<file path="src/rtl/boss_attack_sequencer_if.sv">
// Boss attack sequencer bus.
// Groups the step/hit inputs and every geometry/status output of the boss
// attack sequencer. The slave modport is the sequencer's view. The master
// modport is the game core's view: it drives step/hit and consumes the rest.
//   pulse_stepCycle, bossHit       : one-cycle strobes into the sequencer
//   bossLocX/Y, bossWidth/Height   : constant boss box
//   projX/projY/projValid          : per-channel geometry, channel i in row i
//   projW/projH, attackType        : current object size and kind
//   bossShoot, beamWarn            : fire strobe, beam charge indicator
//   bossHP, enraged, bossDead      : health status
interface boss_attack_sequencer_if #(
  parameter int N_PROJ = 5,
  parameter int HP_W   = 10
);
  logic                       pulse_stepCycle;
  logic                       bossHit;
  logic [9:0]                 bossLocX;
  logic [8:0]                 bossLocY;
  logic [9:0]                 bossWidth;
  logic [8:0]                 bossHeight;
  logic [N_PROJ-1:0][9:0]     projX;
  logic [N_PROJ-1:0][8:0]     projY;
  logic [N_PROJ-1:0]          projValid;
  logic [9:0]                 projW;
  logic [8:0]                 projH;
  logic [1:0]                 attackType;
  logic                       bossShoot;
  logic                       beamWarn;
  logic [HP_W-1:0]            bossHP;
  logic                       enraged;
  logic                       bossDead;

  modport slave (
    input  pulse_stepCycle, bossHit,
    output bossLocX, bossLocY, bossWidth, bossHeight,
    output projX, projY, projValid, projW, projH, attackType,
    output bossShoot, beamWarn, bossHP, enraged, bossDead
  );

  modport master (
    output pulse_stepCycle, bossHit,
    input  bossLocX, bossLocY, bossWidth, bossHeight,
    input  projX, projY, projValid, projW, projH, attackType,
    input  bossShoot, beamWarn, bossHP, enraged, bossDead
  );
endinterface

</file>
<file path="src/rtl/boss_attack_sequencer.sv">
// Boss attack sequencer.
// Cycles the boss through spread A / spread B volleys and a charged beam on
// each step pulse, tracks saturating HP, the enraged flag and death.
// Ports:
//   clk_master : system clock (rising edge only)
//   rst_n      : synchronous active-low reset, overrides all inputs
//   bus        : boss_attack_sequencer_if.slave (strobes in, geometry out)
module boss_attack_sequencer #(
  parameter int N_PROJ     = 5,
  parameter int BOSS_X     = 150,
  parameter int BOSS_Y     = 50,
  parameter int BOSS_W     = 340,
  parameter int BOSS_H     = 150,
  parameter int PROJ_W     = 10,
  parameter int PROJ_H     = 15,
  parameter int BEAM_W     = 50,
  parameter int BEAM_H     = 240,
  parameter int BEAM_DELAY = 25000000,
  parameter int BOSS_HP    = 300,
  parameter int HIT_DMG    = 5,
  parameter int ENRAGE_HP  = 100,
  parameter int HP_W       = 10
) (
  input  logic                  clk_master,
  input  logic                  rst_n,
  boss_attack_sequencer_if.slave bus
);

  localparam logic [2:0] S_IDLE   = 3'd0;
  localparam logic [2:0] S_A1     = 3'd1;
  localparam logic [2:0] S_B1     = 3'd2;
  localparam logic [2:0] S_A2     = 3'd3;
  localparam logic [2:0] S_B2     = 3'd4;
  localparam logic [2:0] S_CHARGE = 3'd5;
  localparam logic [2:0] S_DEAD   = 3'd6;

  localparam logic [1:0] LD_NONE = 2'd0;
  localparam logic [1:0] LD_A    = 2'd1;
  localparam logic [1:0] LD_B    = 2'd2;
  localparam logic [1:0] LD_BEAM = 2'd3;

  localparam int OFF = BOSS_W / (N_PROJ - 1);
  // Sums are defined at 11 bits then truncated; truncating straight to the
  // port width gives the same low bits.
  localparam logic [8:0] PY = 9'(BOSS_Y + BOSS_H);

  // Counter holds 0..BEAM_DELAY-1 while charging.
  localparam int CW = (BEAM_DELAY > 1) ? $clog2(BEAM_DELAY) : 1;
  localparam logic [CW-1:0] CNT_LAST = CW'(BEAM_DELAY - 1);

  localparam logic [HP_W-1:0] HP_INIT = HP_W'(BOSS_HP);
  localparam logic [HP_W-1:0] DMG     = HP_W'(HIT_DMG);
  localparam logic [HP_W-1:0] ENR_HP  = HP_W'(ENRAGE_HP);

  localparam logic [N_PROJ-1:0] VLD_A    = '1;
  localparam logic [N_PROJ-1:0] VLD_B    = {1'b0, {(N_PROJ-1){1'b1}}};
  localparam logic [N_PROJ-1:0] VLD_BEAM = N_PROJ'(2'b11);

  typedef logic [N_PROJ-1:0][9:0] xvec_t;
  typedef logic [N_PROJ-1:0][8:0] yvec_t;

  // Constant per-channel geometry for the three attack patterns.
  xvec_t ax, bx, mx;
  yvec_t ay, by, my;

  for (genvar g = 0; g < N_PROJ; g++) begin : g_geom
    localparam logic [9:0] AX  = 10'(BOSS_X + g*OFF - PROJ_W/2);
    localparam logic [9:0] BX  = 10'(BOSS_X + OFF/2 + g*OFF - PROJ_W/2);
    localparam logic [9:0] MX0 = 10'(BOSS_X + BOSS_W/4 - BEAM_W/2);
    localparam logic [9:0] MX1 = 10'(BOSS_X + 3*BOSS_W/4 - BEAM_W/2);
    assign ax[g] = AX;
    assign ay[g] = PY;
    assign bx[g] = (g < N_PROJ-1) ? BX : 10'd0;
    assign by[g] = (g < N_PROJ-1) ? PY : 9'd0;
    assign mx[g] = (g == 0) ? MX0 : (g == 1) ? MX1 : 10'd0;
    assign my[g] = (g < 2) ? PY : 9'd0;
  end

  logic [2:0]        state_q, state_d;
  xvec_t             x_q, x_d;
  yvec_t             y_q, y_d;
  logic [N_PROJ-1:0] v_q, v_d;
  logic [9:0]        w_q, w_d;
  logic [8:0]        h_q, h_d;
  logic [1:0]        type_q, type_d;
  logic              shoot_q, shoot_d;
  logic              warn_q, warn_d;
  logic              enr_q, enr_d;
  logic              dead_q, dead_d;
  logic [HP_W-1:0]   hp_q, hp_d;
  logic [CW-1:0]     cnt_q, cnt_d;
  logic [1:0]        ld;
  logic              hit_ok, fatal;

  always_comb begin
    state_d = state_q;
    x_d     = x_q;
    y_d     = y_q;
    v_d     = v_q;
    w_d     = w_q;
    h_d     = h_q;
    type_d  = type_q;
    shoot_d = 1'b0;
    warn_d  = warn_q;
    dead_d  = dead_q;
    cnt_d   = cnt_q;
    ld      = LD_NONE;

    hit_ok = bus.bossHit && (state_q != S_DEAD);
    hp_d   = hp_q;
    if (hit_ok) hp_d = (hp_q > DMG) ? (hp_q - DMG) : '0;
    fatal  = hit_ok && (hp_d == '0);
    enr_d  = (hp_d != '0) && (hp_d <= ENR_HP);

    if (fatal) begin
      // Death wins over any step or pending beam in the same cycle.
      state_d = S_DEAD;
      dead_d  = 1'b1;
      v_d     = '0;
      warn_d  = 1'b0;
    end else begin
      case (state_q)
        S_IDLE: if (bus.pulse_stepCycle) begin state_d = S_A1; ld = LD_A; end
        S_A1:   if (bus.pulse_stepCycle) begin state_d = S_B1; ld = LD_B; end
        S_B1:   if (bus.pulse_stepCycle) begin state_d = S_A2; ld = LD_A; end
        S_A2:   if (bus.pulse_stepCycle) begin state_d = S_B2; ld = LD_B; end
        S_B2:   if (bus.pulse_stepCycle) begin
          state_d = S_CHARGE;
          ld      = LD_BEAM;
          warn_d  = 1'b1;
          cnt_d   = '0;
        end
        S_CHARGE: begin
          // Steps are ignored while charging. The beam geometry stays on
          // the bus through the fire edge so the strobe describes the beam.
          if (cnt_q == CNT_LAST) begin
            shoot_d = 1'b1;
            warn_d  = 1'b0;
            state_d = enr_d ? S_A1 : S_IDLE;
          end else begin
            cnt_d = cnt_q + 1'b1;
          end
        end
        default: ;
      endcase
    end

    case (ld)
      LD_A: begin
        x_d = ax; y_d = ay; v_d = VLD_A;
        w_d = 10'(PROJ_W); h_d = 9'(PROJ_H); type_d = 2'b00; shoot_d = 1'b1;
      end
      LD_B: begin
        x_d = bx; y_d = by; v_d = VLD_B;
        w_d = 10'(PROJ_W); h_d = 9'(PROJ_H); type_d = 2'b00; shoot_d = 1'b1;
      end
      LD_BEAM: begin
        x_d = mx; y_d = my; v_d = VLD_BEAM;
        w_d = 10'(BEAM_W); h_d = 9'(BEAM_H); type_d = 2'b01;
      end
      default: ;
    endcase
  end

  always_ff @(posedge clk_master) begin
    if (!rst_n) begin
      state_q <= S_IDLE;
      x_q     <= '0;
      y_q     <= '0;
      v_q     <= '0;
      w_q     <= '0;
      h_q     <= '0;
      type_q  <= '0;
      shoot_q <= 1'b0;
      warn_q  <= 1'b0;
      enr_q   <= 1'b0;
      dead_q  <= 1'b0;
      hp_q    <= HP_INIT;
      cnt_q   <= '0;
    end else begin
      state_q <= state_d;
      x_q     <= x_d;
      y_q     <= y_d;
      v_q     <= v_d;
      w_q     <= w_d;
      h_q     <= h_d;
      type_q  <= type_d;
      shoot_q <= shoot_d;
      warn_q  <= warn_d;
      enr_q   <= enr_d;
      dead_q  <= dead_d;
      hp_q    <= hp_d;
      cnt_q   <= cnt_d;
    end
  end

  assign bus.bossLocX   = 10'(BOSS_X);
  assign bus.bossLocY   = 9'(BOSS_Y);
  assign bus.bossWidth  = 10'(BOSS_W);
  assign bus.bossHeight = 9'(BOSS_H);
  assign bus.projX      = x_q;
  assign bus.projY      = y_q;
  assign bus.projValid  = v_q;
  assign bus.projW      = w_q;
  assign bus.projH      = h_q;
  assign bus.attackType = type_q;
  assign bus.bossShoot  = shoot_q;
  assign bus.beamWarn   = warn_q;
  assign bus.bossHP     = hp_q;
  assign bus.enraged    = enr_q;
  assign bus.bossDead   = dead_q;

endmodule

</file>
<file path="src/flat_wrapper.sv">
// flat-port wrapper written by rule: the top's interface ports become plain ports
module boss_attack_sequencer_flat 
#(
  parameter int N_PROJ     = 5,
  parameter int BOSS_X     = 150,
  parameter int BOSS_Y     = 50,
  parameter int BOSS_W     = 340,
  parameter int BOSS_H     = 150,
  parameter int PROJ_W     = 10,
  parameter int PROJ_H     = 15,
  parameter int BEAM_W     = 50,
  parameter int BEAM_H     = 240,
  parameter int BEAM_DELAY = 25000000,
  parameter int BOSS_HP    = 300,
  parameter int HIT_DMG    = 5,
  parameter int ENRAGE_HP  = 100,
  parameter int HP_W       = 10
)
  (clk_master, rst_n, bus_pulse_stepCycle, bus_bossHit, bus_bossLocX, bus_bossLocY, bus_bossWidth, bus_bossHeight, bus_projX, bus_projY, bus_projValid, bus_projW, bus_projH, bus_attackType, bus_bossShoot, bus_beamWarn, bus_bossHP, bus_enraged, bus_bossDead);
  boss_attack_sequencer_if #(.N_PROJ(N_PROJ), .HP_W(HP_W)) bus_i ();
  input  logic clk_master;
  input  logic rst_n;
  input wire logic [$bits(bus_i.pulse_stepCycle)-1:0] bus_pulse_stepCycle;
  input wire logic [$bits(bus_i.bossHit)-1:0] bus_bossHit;
  output wire logic [$bits(bus_i.bossLocX)-1:0] bus_bossLocX;
  output wire logic [$bits(bus_i.bossLocY)-1:0] bus_bossLocY;
  output wire logic [$bits(bus_i.bossWidth)-1:0] bus_bossWidth;
  output wire logic [$bits(bus_i.bossHeight)-1:0] bus_bossHeight;
  output wire logic [$bits(bus_i.projX)-1:0] bus_projX;
  output wire logic [$bits(bus_i.projY)-1:0] bus_projY;
  output wire logic [$bits(bus_i.projValid)-1:0] bus_projValid;
  output wire logic [$bits(bus_i.projW)-1:0] bus_projW;
  output wire logic [$bits(bus_i.projH)-1:0] bus_projH;
  output wire logic [$bits(bus_i.attackType)-1:0] bus_attackType;
  output wire logic [$bits(bus_i.bossShoot)-1:0] bus_bossShoot;
  output wire logic [$bits(bus_i.beamWarn)-1:0] bus_beamWarn;
  output wire logic [$bits(bus_i.bossHP)-1:0] bus_bossHP;
  output wire logic [$bits(bus_i.enraged)-1:0] bus_enraged;
  output wire logic [$bits(bus_i.bossDead)-1:0] bus_bossDead;
  assign bus_i.pulse_stepCycle = bus_pulse_stepCycle;
  assign bus_i.bossHit = bus_bossHit;
  assign bus_bossLocX = bus_i.bossLocX;
  assign bus_bossLocY = bus_i.bossLocY;
  assign bus_bossWidth = bus_i.bossWidth;
  assign bus_bossHeight = bus_i.bossHeight;
  assign bus_projX = bus_i.projX;
  assign bus_projY = bus_i.projY;
  assign bus_projValid = bus_i.projValid;
  assign bus_projW = bus_i.projW;
  assign bus_projH = bus_i.projH;
  assign bus_attackType = bus_i.attackType;
  assign bus_bossShoot = bus_i.bossShoot;
  assign bus_beamWarn = bus_i.beamWarn;
  assign bus_bossHP = bus_i.bossHP;
  assign bus_enraged = bus_i.enraged;
  assign bus_bossDead = bus_i.bossDead;
  boss_attack_sequencer #(.N_PROJ(N_PROJ), .BOSS_X(BOSS_X), .BOSS_Y(BOSS_Y), .BOSS_W(BOSS_W), .BOSS_H(BOSS_H), .PROJ_W(PROJ_W), .PROJ_H(PROJ_H), .BEAM_W(BEAM_W), .BEAM_H(BEAM_H), .BEAM_DELAY(BEAM_DELAY), .BOSS_HP(BOSS_HP), .HIT_DMG(HIT_DMG), .ENRAGE_HP(ENRAGE_HP), .HP_W(HP_W)) u_core (.clk_master(clk_master), .rst_n(rst_n), .bus(bus_i));
endmodule
</file>
<file path="config.mk">
export PLATFORM = asap7
export DESIGN_NAME = boss_attack_sequencer_flat
export DESIGN_NICKNAME = d
export VERILOG_FILES = /design/src/rtl/boss_attack_sequencer_if.sv /design/src/rtl/boss_attack_sequencer.sv /design/src/flat_wrapper.sv
export SDC_FILE = /design/constraint.sdc
export NUM_CORES = 1
export LEC_CHECK = 0
export ABC_AREA = 1
export BUFFER_PORTS_ARGS = -buffer_cell BUFx2_ASAP7_75t_R
export CAP_MARGIN = 20
export CORE_ASPECT_RATIO = 2
export CORE_MARGIN = 1
export CORE_UTILIZATION = 46
export CORNER = BC
export CTS_CLUSTER_DIAMETER = 15
export DETAILED_ROUTE_END_ITERATION = 10
export GPL_TIMING_DRIVEN = 0
export PLACE_DENSITY = 0.9
export SKIP_LAST_GASP = 1
export SLEW_MARGIN = 10
export SYNTH_ARGS = -nofsm -noshare
export SYNTH_HDL_FRONTEND = slang
export SYNTH_SLANG_ARGS = --single-unit
</file>
<file path="constraint.sdc">
# times in ps, capacitances in fF
create_clock -name clk_master -period 210 [get_ports clk_master]
set_input_delay 42 -clock clk_master [delete_from_list [all_inputs] [get_ports clk_master]]
set_output_delay 42 -clock clk_master [all_outputs]
set_load 5 [all_outputs]
</file>
# Yosys cells after proc, flatten, opt, wreduce, memory -nomap -nowiden
# Index checks and enable logic that the tools add are counted.
# totals
reg_bits	163
in_bits	4
output_inout_bits	173
elab_cells	104
# op_classes
n_addsub	2
magnitude_cmp	2
eq_ne	23
muxes	33
n_bitwise	2
n_reduce_logical	20
# ops
operator	n
one-hot mux 50 bit (3 select lines)	1
one-hot mux 45 bit (3 select lines)	1
2-to-1 mux 25 bit	2
one-hot mux 25 bit (2 select lines)	1
adder 25 x 1 -> 25 bit (second input constant)	1
equality test 25 bit (second input constant)	1
2-to-1 mux 3 bit	7
2-to-1 mux 10 bit	2
one-hot mux 10 bit (2 select lines)	1
one-hot mux 3 bit (6 select lines)	1
one-hot mux 9 bit (2 select lines)	1
!= test 3 x 2 -> 1 bit (second input constant)	5
one-hot mux 5 bit (3 select lines)	1
AND reduction 7 bit	2
!= test 2 bit (second input constant)	6
> comparator 10 x 3 -> 1 bit (second input constant)	1
less-or-equal comparator 10 x 7 -> 1 bit (second input constant)	1
logical NOT 10 bit	1
nonzero test 10 bit	1
subtractor 10 x 3 -> 10 bit (second input constant)	1
2-to-1 mux 1 bit	8
OR reduction 2 bit	4
nonzero test 7 bit	1
equality test 3 x 2 -> 1 bit (second input constant)	2
other kinds (21)	29

# Depth between registers and ports, before layout
# Gate-level depths: netlist (run 1).
# logic_depth
depth_word	9
ltp_mapped	13

# Worst setup path before layout (run 1)
# No wires, ideal clock.
# synth_path
kind	reg-to-reg
startpoint	register u_core.state_q[1]
endpoint	register u_core.cnt_q[14]
setup_ps	15.1
t_arrival_ps	221.4
required_ps	194.9
setup_slack_ps	-26.5
stages_incl_launch_ff	12
path_buffers	0
path_cell_list	DFFHQNx1 -> INVx3 -> NAND2x1 -> OAI21x1 -> NOR2x2 -> NAND2x2 -> AND2x4 -> NAND2x2 -> NOR2x2 -> AND2x4 -> NAND2x2 -> AND3x4
# synth_via
elab_chain_len	7
word_cells_on_any_way	13
classes_between	eq/ne (5); mux (2); bitwise (1); reduce/logical (5)
# synth_rtl
element	line_no	text
from (decl)	boss_attack_sequencer.sv:79	logic [2:0] state_q, state_d;
from (signal assigned)	boss_attack_sequencer.sv:181	state_q <= state_d;
!= test 3 bit	boss_attack_sequencer.sv:109	hit_ok = bus.bossHit && (state_q != S_DEAD);
logical AND 1 bit	boss_attack_sequencer.sv:109	
2-to-1 mux 10 bit	boss_attack_sequencer.sv:111	if (hit_ok) hp_d = (hp_q > DMG) ? (hp_q - DMG) : '0;
logical NOT 10 bit	boss_attack_sequencer.sv:112	fatal = hit_ok && (hp_d == '0);
logical AND 1 bit	boss_attack_sequencer.sv:112	
inverter 1 bit (no source line)	--	
AND reduction 4 bit (no source line)	--	
to (signal assigned)	boss_attack_sequencer.sv:193	cnt_q <= cnt_d;
to (decl)	boss_attack_sequencer.sv:91	logic [CW-1:0] cnt_q, cnt_d;
# Several ways; a longest one is shown, not always the timed one.
# A chain may end at the register's enable or synchronous reset.

# Worst setup path after layout (run 1)
# layout_path
startpoint	register u_core.state_q[1]
endpoint	register u_core.state_q[0]
# layout_via
elab_chain_len	8
word_cells_on_any_way	26
classes_between	order compare (1); eq/ne (12); mux (4); reduce/logical (9)
# layout_rtl
element	line_no	text
!= test 3 bit	boss_attack_sequencer.sv:109	
logical AND 1 bit	boss_attack_sequencer.sv:109	
2-to-1 mux 10 bit	boss_attack_sequencer.sv:111	
less-or-equal comparator 10 x 7 -> 1 bit or nonzero test 10 bit (tied branches)	boss_attack_sequencer.sv:113	enr_d = (hp_d != '0) && (hp_d <= ENR_HP);
logical AND 1 bit	boss_attack_sequencer.sv:113	
2-to-1 mux 1 bit	boss_attack_sequencer.sv:139	state_d = enr_d ? S_A1 : S_IDLE;
2-to-1 mux 3 bit	boss_attack_sequencer.sv:136	if (cnt_q == CNT_LAST) begin
one-hot mux 3 bit (6 select lines)	boss_attack_sequencer.sv:122	case (state_q)
# Several ways; a longest one is shown, not always the timed one. The select of a mux whose other input is x is not followed.

==> out/qor.yml, run 1 <==
ios: 177
placement_rows: 57
p_clk_share_pct: 17.8
layout-drive-gt1-share_pct: 48.9
min_path_type: "input pin to flop"
synth_seq_cells: 54
finalCritPeriodShare_pct: 114
synth_cells: 531
switchingPower_mw: 0.462
drt_first_pass_iters: 3
areaGrowthSynthToFinish_pct: 35.8
grt_max_degree: 17
rsz0062_at_grt: "yes"
pwr-share-seq_pct: 36.4
finalClockSkew_ps: 4.87
finalCriticalPeriod_ps: 240
min_path_cells: 2
r2r_slack_ps: -30
seq_area_frac_synth_pct: 27.7
via_count: 4573
fin_ws_ps: -29.6
clk_pin_slew_worst_paths_ps: 23
finalSetupViolCount: 46
grt_use_total_pct: 8.63
coreArea_sq_um: 121
synth_cell_types: 34
cts_hold_buf: 0
io_buffers: 85
place_ws_ps: -40.8
hold_violations: 0
wl_m2_microns: 345
ys_warn_count: 1
die_h_microns: 17.7
post-route-util_pct: 64.0
rr_worst_depth: 13
synthFlopType: "DFFHQNx1"
cp-start-kind: "flop"
r2r-end: "u_core.state_q[0]"
wl_m3_microns: 759
power-per-cell-area_mw_per_mm2: 15100
final_net_count: 762
num_antenna_cells: 0
arrival_ps: 278
avgSynthCellArea_sq_um: 0.107
die_area_sq_um: 175
finalPower_mw: 1.16
ant_nets: 0
min_from: "rst_n"
gp_congestion: 0.576
share_comb_of_total_power_pct: 45.8
grt_first_pass_wirelength_mm: 1.98
path_buf_inv: 4
p_int_mw: 0.700
overflow: 0
drc: 0
cp_common_cell: "OAI21x1"
crit_family: "compound AO/OA/AOI/OAI gates"
drtIter0Drc: 56
dpl.cell_count: 819
fmax_mhz: 4170
clk_path_buf_depth: 2
worst_slew_pin_slew_ps: 65.4
crit_chain: "BUFx6f -> BUFx6f -> NOR2x2 -> AOI21x1 -> BUFx3 -> AO21x1 -> NAND2x1 -> OAI21x1 -> BUFx3 -> OAI21x1 -> OAI21x1 -> NAND2x1 -> AOI21x1"
h-tree-depth: 2
final_cell_mix: "BUFx2, TIELOx1, INVx1"
worstSkewPairLatency_ps: 46
peakVddDrop_uv: 3720
violations: "negative setup slack"
numCtsBuffers: 5
drv_cap: 0
path_max_fanout: 4
wl_m4_microns: 128
slowest_stage: "DFFHQNx2"
status: "complete, but fails checks"
whs_endpoint: "u_core.bus.projValid[1]"
finalNonFillerCells: 873
place_hpwl_mm: 1.03
power.leakage_nw: 51.4
grt_pass1_vias: 4362
viasPerCell: 5.24
initial_core_util_pct: 47.2
routed_wl_mm: 1.32
tns_ps: -681
layout_commonest_cell: "BUFx2"
synth-async-reset-ratio_pct: 0
max_stage_delay_ps: 47
wire_per_inst_microns: 1.51
reg2reg_from: "u_core.state_q[1]"
cts.sinks: 54
relSlewSlack_pct: 79.6
slew_violations: 0
critPathKind: "flop to flop"
root_buffer: "BUFx4"
cp.required_ps: 248
netlist_area_sq_um: 56.8
cts_tree: "built"
worstSetupEndpointType: "flop"
switching_share_pct: 39.8
die_w_microns: 9.86
[area by class of cell]
| type | count | area (sq um) |
|---|---|---|
| tie | 91 | 3.98 |
| clock inverter | 1 | 0.0729 |
| tap | 114 | 3.32 |
| multi-input combinational | 246 | 26.8 |
| inverter | 71 | 3.35 |
| buffer | 158 | 12.3 |
| timing repair buffer | 131 | 10.9 |
| sequential | 54 | 15.8 |
| fill | 523 | 43.3 |
| clock buffer | 7 | 0.700 |
[sequential cells by signal, indices dropped and copies added (netlist names)]
register	count
u_core.bus.enraged	1
u_core.bus.bossHP	10
u_core.bus.bossDead	1
u_core.bus.projW	3
u_core.bus.projValid	3
u_core.bus.bossShoot	1
u_core.state_q	3
u_core.bus.beamWarn	1
u_core.bus.projX	6
u_core.cnt_q	25
[power groups by stage]
| stage | clock network (mW) | registers [mW] | logic [mW] |
|---|---|---|---|
| 2_1_floorplan | 0 | 0.439 | 0.391 |
| 3_3_place_gp | 0 | 0.440 | 0.478 |
| 3_5_place_dp | 0 | 0.440 | 0.481 |
| 4_1_cts | 0.205 | 0.423 | 0.511 |
| 5_1_grt | 0.215 | 0.424 | 0.548 |
| 6_report | 0.207 | 0.423 | 0.532 |
[repair_timing]
item | CTS | global route
pin swaps | 18 | 12
gates cloned | 0 | 2
gates resized for setup | 16 | 19
setup buffers | 33 | 11
setup endpoints to repair | 44 | 44
[stage by stage]
| step | instance area [sq um] | hold slack [ps] |
|---|---|---|
| floorplan | 61.3 | 39.1 |
| global placement | 70.8 | 40.8 |
| detailed placement | 70.8 | 40.8 |
| CTS | 75.4 | 18.2 |
| global route | 77.2 | 17.8 |
| finish | 77.2 | 18.0 |
[how the worst max path moves through the flow]
stage	cells after the start	start	end	slack, ps
floorplan	12	u_core.state_q[1]	u_core.cnt_q[6]	-23
global placement	12	u_core.state_q[1]	u_core.cnt_q[2]	-38
detailed placement	12	u_core.state_q[1]	u_core.cnt_q[6]	-41
CTS	13	u_core.state_q[1]	u_core.state_q[0]	-19
global route	14	u_core.state_q[1]	u_core.state_q[0]	-35
finish	13	u_core.state_q[1]	u_core.state_q[0]	-30
[worst register-to-register path, stage delays in order, from the launching register on]
cell and delay, ps:
DFFHQNx2 47, BUFx6f 16, BUFx6f 14, NOR2x2 9, AOI21x1 23, BUFx3 26, AO21x1 16, NAND2x1 10
OAI21x1 13, BUFx3 16, OAI21x1 11, OAI21x1 13, NAND2x1 10, AOI21x1 10
[synthesized netlist by cell type, types with 3 or more instances]
| cell type | instances | area, sq um |
|---|---|---|
| AO32x1 | 3 | 0.350 |
| NAND2x1 | 48 | 4.20 |
| OA211x2 | 4 | 0.467 |
| AND3x1 | 27 | 2.36 |
| AOI21x1 | 19 | 2.22 |
| DFFHQNx1 | 54 | 15.7 |
| AOI211x1 | 3 | 0.525 |
| INVx3 | 3 | 0.219 |
| OR3x1 | 4 | 0.350 |
| OA21x2 | 10 | 1.02 |
| XOR2x2 | 4 | 0.642 |
| NOR2x2 | 3 | 0.437 |
| OAI21x1 | 15 | 1.75 |
| INVx1 | 66 | 2.89 |
| AND4x1 | 7 | 0.714 |
| BUFx6f | 4 | 0.583 |
| AND2x2 | 18 | 1.57 |
| NAND2x2 | 7 | 1.02 |
| NOR3x1 | 4 | 0.642 |
| BUFx2 | 152 | 11.1 |
| NAND3x1 | 13 | 2.08 |
| AO21x1 | 13 | 1.14 |
| OR4x1 | 4 | 0.408 |
| NOR2x1 | 31 | 2.71 |
| OR2x2 | 3 | 0.262 |
[cells by family (layout without fill, tap and decap cells)]
family	Yosys count	in the layout	share of synthesized area (%)
flip-flops	54	54	27.7
buffers and inverters	229	368	26.5
other	2	91	0.154
AND/OR/NAND/NOR	173	173	30.9
AO/OA/AOI/OAI	69	69	13.6
XOR/XNOR	4	4	1.13
[layer usage]
metal | up-vias | part of all wire (%) | track usage [%]
M4 | 112 | 9.7 | 3.50
M2 | 2267 | 26 | 12.9
M3 | 317 | 57 | 20.9
M6 | 0 | 0 | 0
M7 | - | 0 | 0
M1 | 1877 | - | -
M5 | 0 | 6.7 | 3.99
Power figures use the tool's default switching activity.
==> run 2: changes to the inputs <==
--- a/config.mk
+++ b/config.mk
@@ -10,12 +10,12 @@
 export CAP_MARGIN = 20
 export CORE_ASPECT_RATIO = 2
 export CORE_MARGIN = 1
-export CORE_UTILIZATION = 46
+export CORE_UTILIZATION = 30
 export CORNER = BC
 export CTS_CLUSTER_DIAMETER = 15
 export DETAILED_ROUTE_END_ITERATION = 10
 export GPL_TIMING_DRIVEN = 0
-export PLACE_DENSITY = 0.9
+export PLACE_DENSITY_LB_ADDON = 0.15
 export SKIP_LAST_GASP = 1
 export SLEW_MARGIN = 10
 export SYNTH_ARGS = -nofsm -noshare
==> run 2 against run 1 <==
Net effect: critical path type unchanged; clock power grew 43%; hold slack lost 0.36 ps; the run still ends with negative setup slack unresolved; register-to-register slack gained 13 ps; routed wire length is the same; non-clock buffer count is the same; combinational power is essentially flat; critical path depth shrank 1.
==> out/qor.yml, run 2 (synthesis gave the netlist of run 1 again) <==
violations: "negative setup slack"
wire_per_inst_microns: 1.47  # -3.1%
grt_pass1_vias: 4301  # -1.4%
place_hpwl_mm: 1.13  # +10%
cts_tree: "built"
layout_commonest_cell: "BUFx2"
place_ws_ps: -46.5  # -5.68 ps
worst_slew_pin_slew_ps: 64.8  # -0.611 ps
largest_register_ffs: 25  # unchanged
regMostFlops: "u_core.cnt_q"
final_net_count: 762  # unchanged
layout-drive-gt1-share_pct: 51.3  # +2.4 points
min_from: "rst_n"
post-route-util_pct: 43.1  # -21 points
root_buffer: "BUFx4"
worstSetupEndpointType: "flop"
cts.sinks: 54  # unchanged
cp-start-kind: "flop"
crit_start: "u_core.bus.bossHP[2]"
relSlewSlack_pct: 79.8  # +0.19 points
critPathKind: "flop to flop"
finalClockSkew_ps: 3.78  # -1.09 ps
routed_wl_mm: 1.32  # unchanged
numCtsBuffers: 5  # unchanged
io_buffers: 85  # unchanged
via_count: 4325  # -5.4%
arrival_ps: 265  # -13 ps
die_h_microns: 21.5  # +21%
reg2reg_from: "u_core.bus.bossHP[2]"
finalCritPeriodShare_pct: 108  # -6.2 points
ios: 177  # unchanged
finalPower_mw: 1.25  # +7.7%
finalSetupViolCount: 32  # -30%
rsz0062_at_grt: "yes"
fin_ws_ps: -16.6  # +13.0 ps
grt_first_pass_wirelength_mm: 2.02  # +1.9%
h-tree-depth: 2  # unchanged
peakVddDrop_uv: 5260  # +41%
wl_m3_microns: 786  # +3.6%
slew_violations: 0  # unchanged
ant_nets: 0  # unchanged
tns_ps: -270  # +411 ps
viasPerCell: 4.80  # -8.4%
wl_m2_microns: 356  # +3.2%
drt_first_pass_iters: 3  # unchanged
grt_max_degree: 17  # unchanged
finalCriticalPeriod_ps: 227  # -13.0 ps
gp_congestion: 0.526  # -8.6%
num_antenna_cells: 0  # unchanged
fmax_mhz: 4410  # +5.7%
drtIter0Drc: 87  # +55%
coreArea_sq_um: 185  # +54%
dpl.cell_count: 847  # +3.4%
power-per-cell-area_mw_per_mm2: 15700  # +4.0%
clk_path_buf_depth: 2  # unchanged
overflow: 0  # unchanged
clk_pin_slew_worst_paths_ps: 24  # about the same
die_area_sq_um: 252  # +44%
status: "complete, but fails checks"
path_max_fanout: 5  # +1
cts_hold_buf: 0  # unchanged
cp.required_ps: 248  # about the same
grt_use_total_pct: 6.28  # -2.3 points
drc: 0  # unchanged
finalNonFillerCells: 901  # +3.2%
final_cell_mix: "BUFx2, TIELOx1, INVx1"
min_path_type: "input pin to flop"
die_w_microns: 11.7  # +19%
initial_core_util_pct: 30.7  # -16 points
placement_rows: 71  # +25%
power.leakage_nw: 53.5  # +4.1%
drv_cap: 0  # unchanged
areaGrowthSynthToFinish_pct: 40.5
wl_m4_microns: 103  # -20%
worstSkewPairLatency_ps: 46  # about the same
hold_violations: 0  # unchanged
[run 2: cell types whose count changed in the layout (fill, tap and decap cells not counted), moves of 2 or more]
cell     previous run  this run
INVx2               3         7
NAND3x1            11         8
NAND3x2             3         6
BUFx3              35        33
INVx1              63        58
NAND2x2            13        20
NAND2x1            42        35
[run 2: final cells by class]
class / count / area (sq um)
fillers: 1006 / 105
plain buffers: 157 / 12.1
well taps: 142 / 4.14
multi-input cells: 246 / 27.9
flip-flops and latches: 54 / 15.8
tie cells: 91 / 3.98
clock buffers: 8 / 1.30
repair buffers: 132 / 11.2
inverters: 71 / 3.41
[run 2: repair_timing]
action	in CTS	in global routing
setup endpoints to repair	45	43
resized for setup	35	24
pin swaps	31	30
setup buffers	27	17
gates cloned	2	1
[run 2: path summary, 6_finish.rpt]
check | slack [ps] | endpoint | cells after the start
setup / recovery | -17 | u_core.cnt_q[14] | 12
hold reg to reg | 42 | u_core.bus.projX[13] | 1
hold / removal | 18 | u_core.bus.projValid[1] | 2
setup reg to reg | -17 | u_core.cnt_q[14] | 12
[run 2: report_power, final]
part           switching [mW]  total [mW]  internal, mW
clock                   0.131       0.295         0.164
combinational           0.320       0.532         0.212
sequential             0.0121       0.424         0.412
total                   0.463        1.25         0.788
[run 2: worst max-delay path, stage by stage, from the launching register on]
cell	delay (ps)
DFFHQNx2	53
NOR2x1	15
NOR2x1	11
NAND2x1	13
NOR2x2	13
NAND2x2	13
AND2x4	17
NAND2x2	12
NOR2x2	17
BUFx6f	16
NAND2x2	7
NAND2x1	10
AND3x4	20
[run 2: stage by stage]
| step | cell area (sq um) | hold WS, ps |
|---|---|---|
| finish | 79.9 | 17.6 |
| global placement | 71.6 | 40.9 |
| global route | 79.9 | 17.0 |
| detailed placement | 71.6 | 40.9 |
| floorplan | 61.3 | 39.1 |
| CTS | 77.3 | 16.7 |
[run 2: routing by layer]
metal	track usage [%]	vias up	part of all wire (%)
M4	2.36	94	7.8
M7	0	-	0
M1	-	1874	-
M6	0	0	0
M2	9.09	2139	27
M5	2.48	0	5.7
M3	16.0	218	59
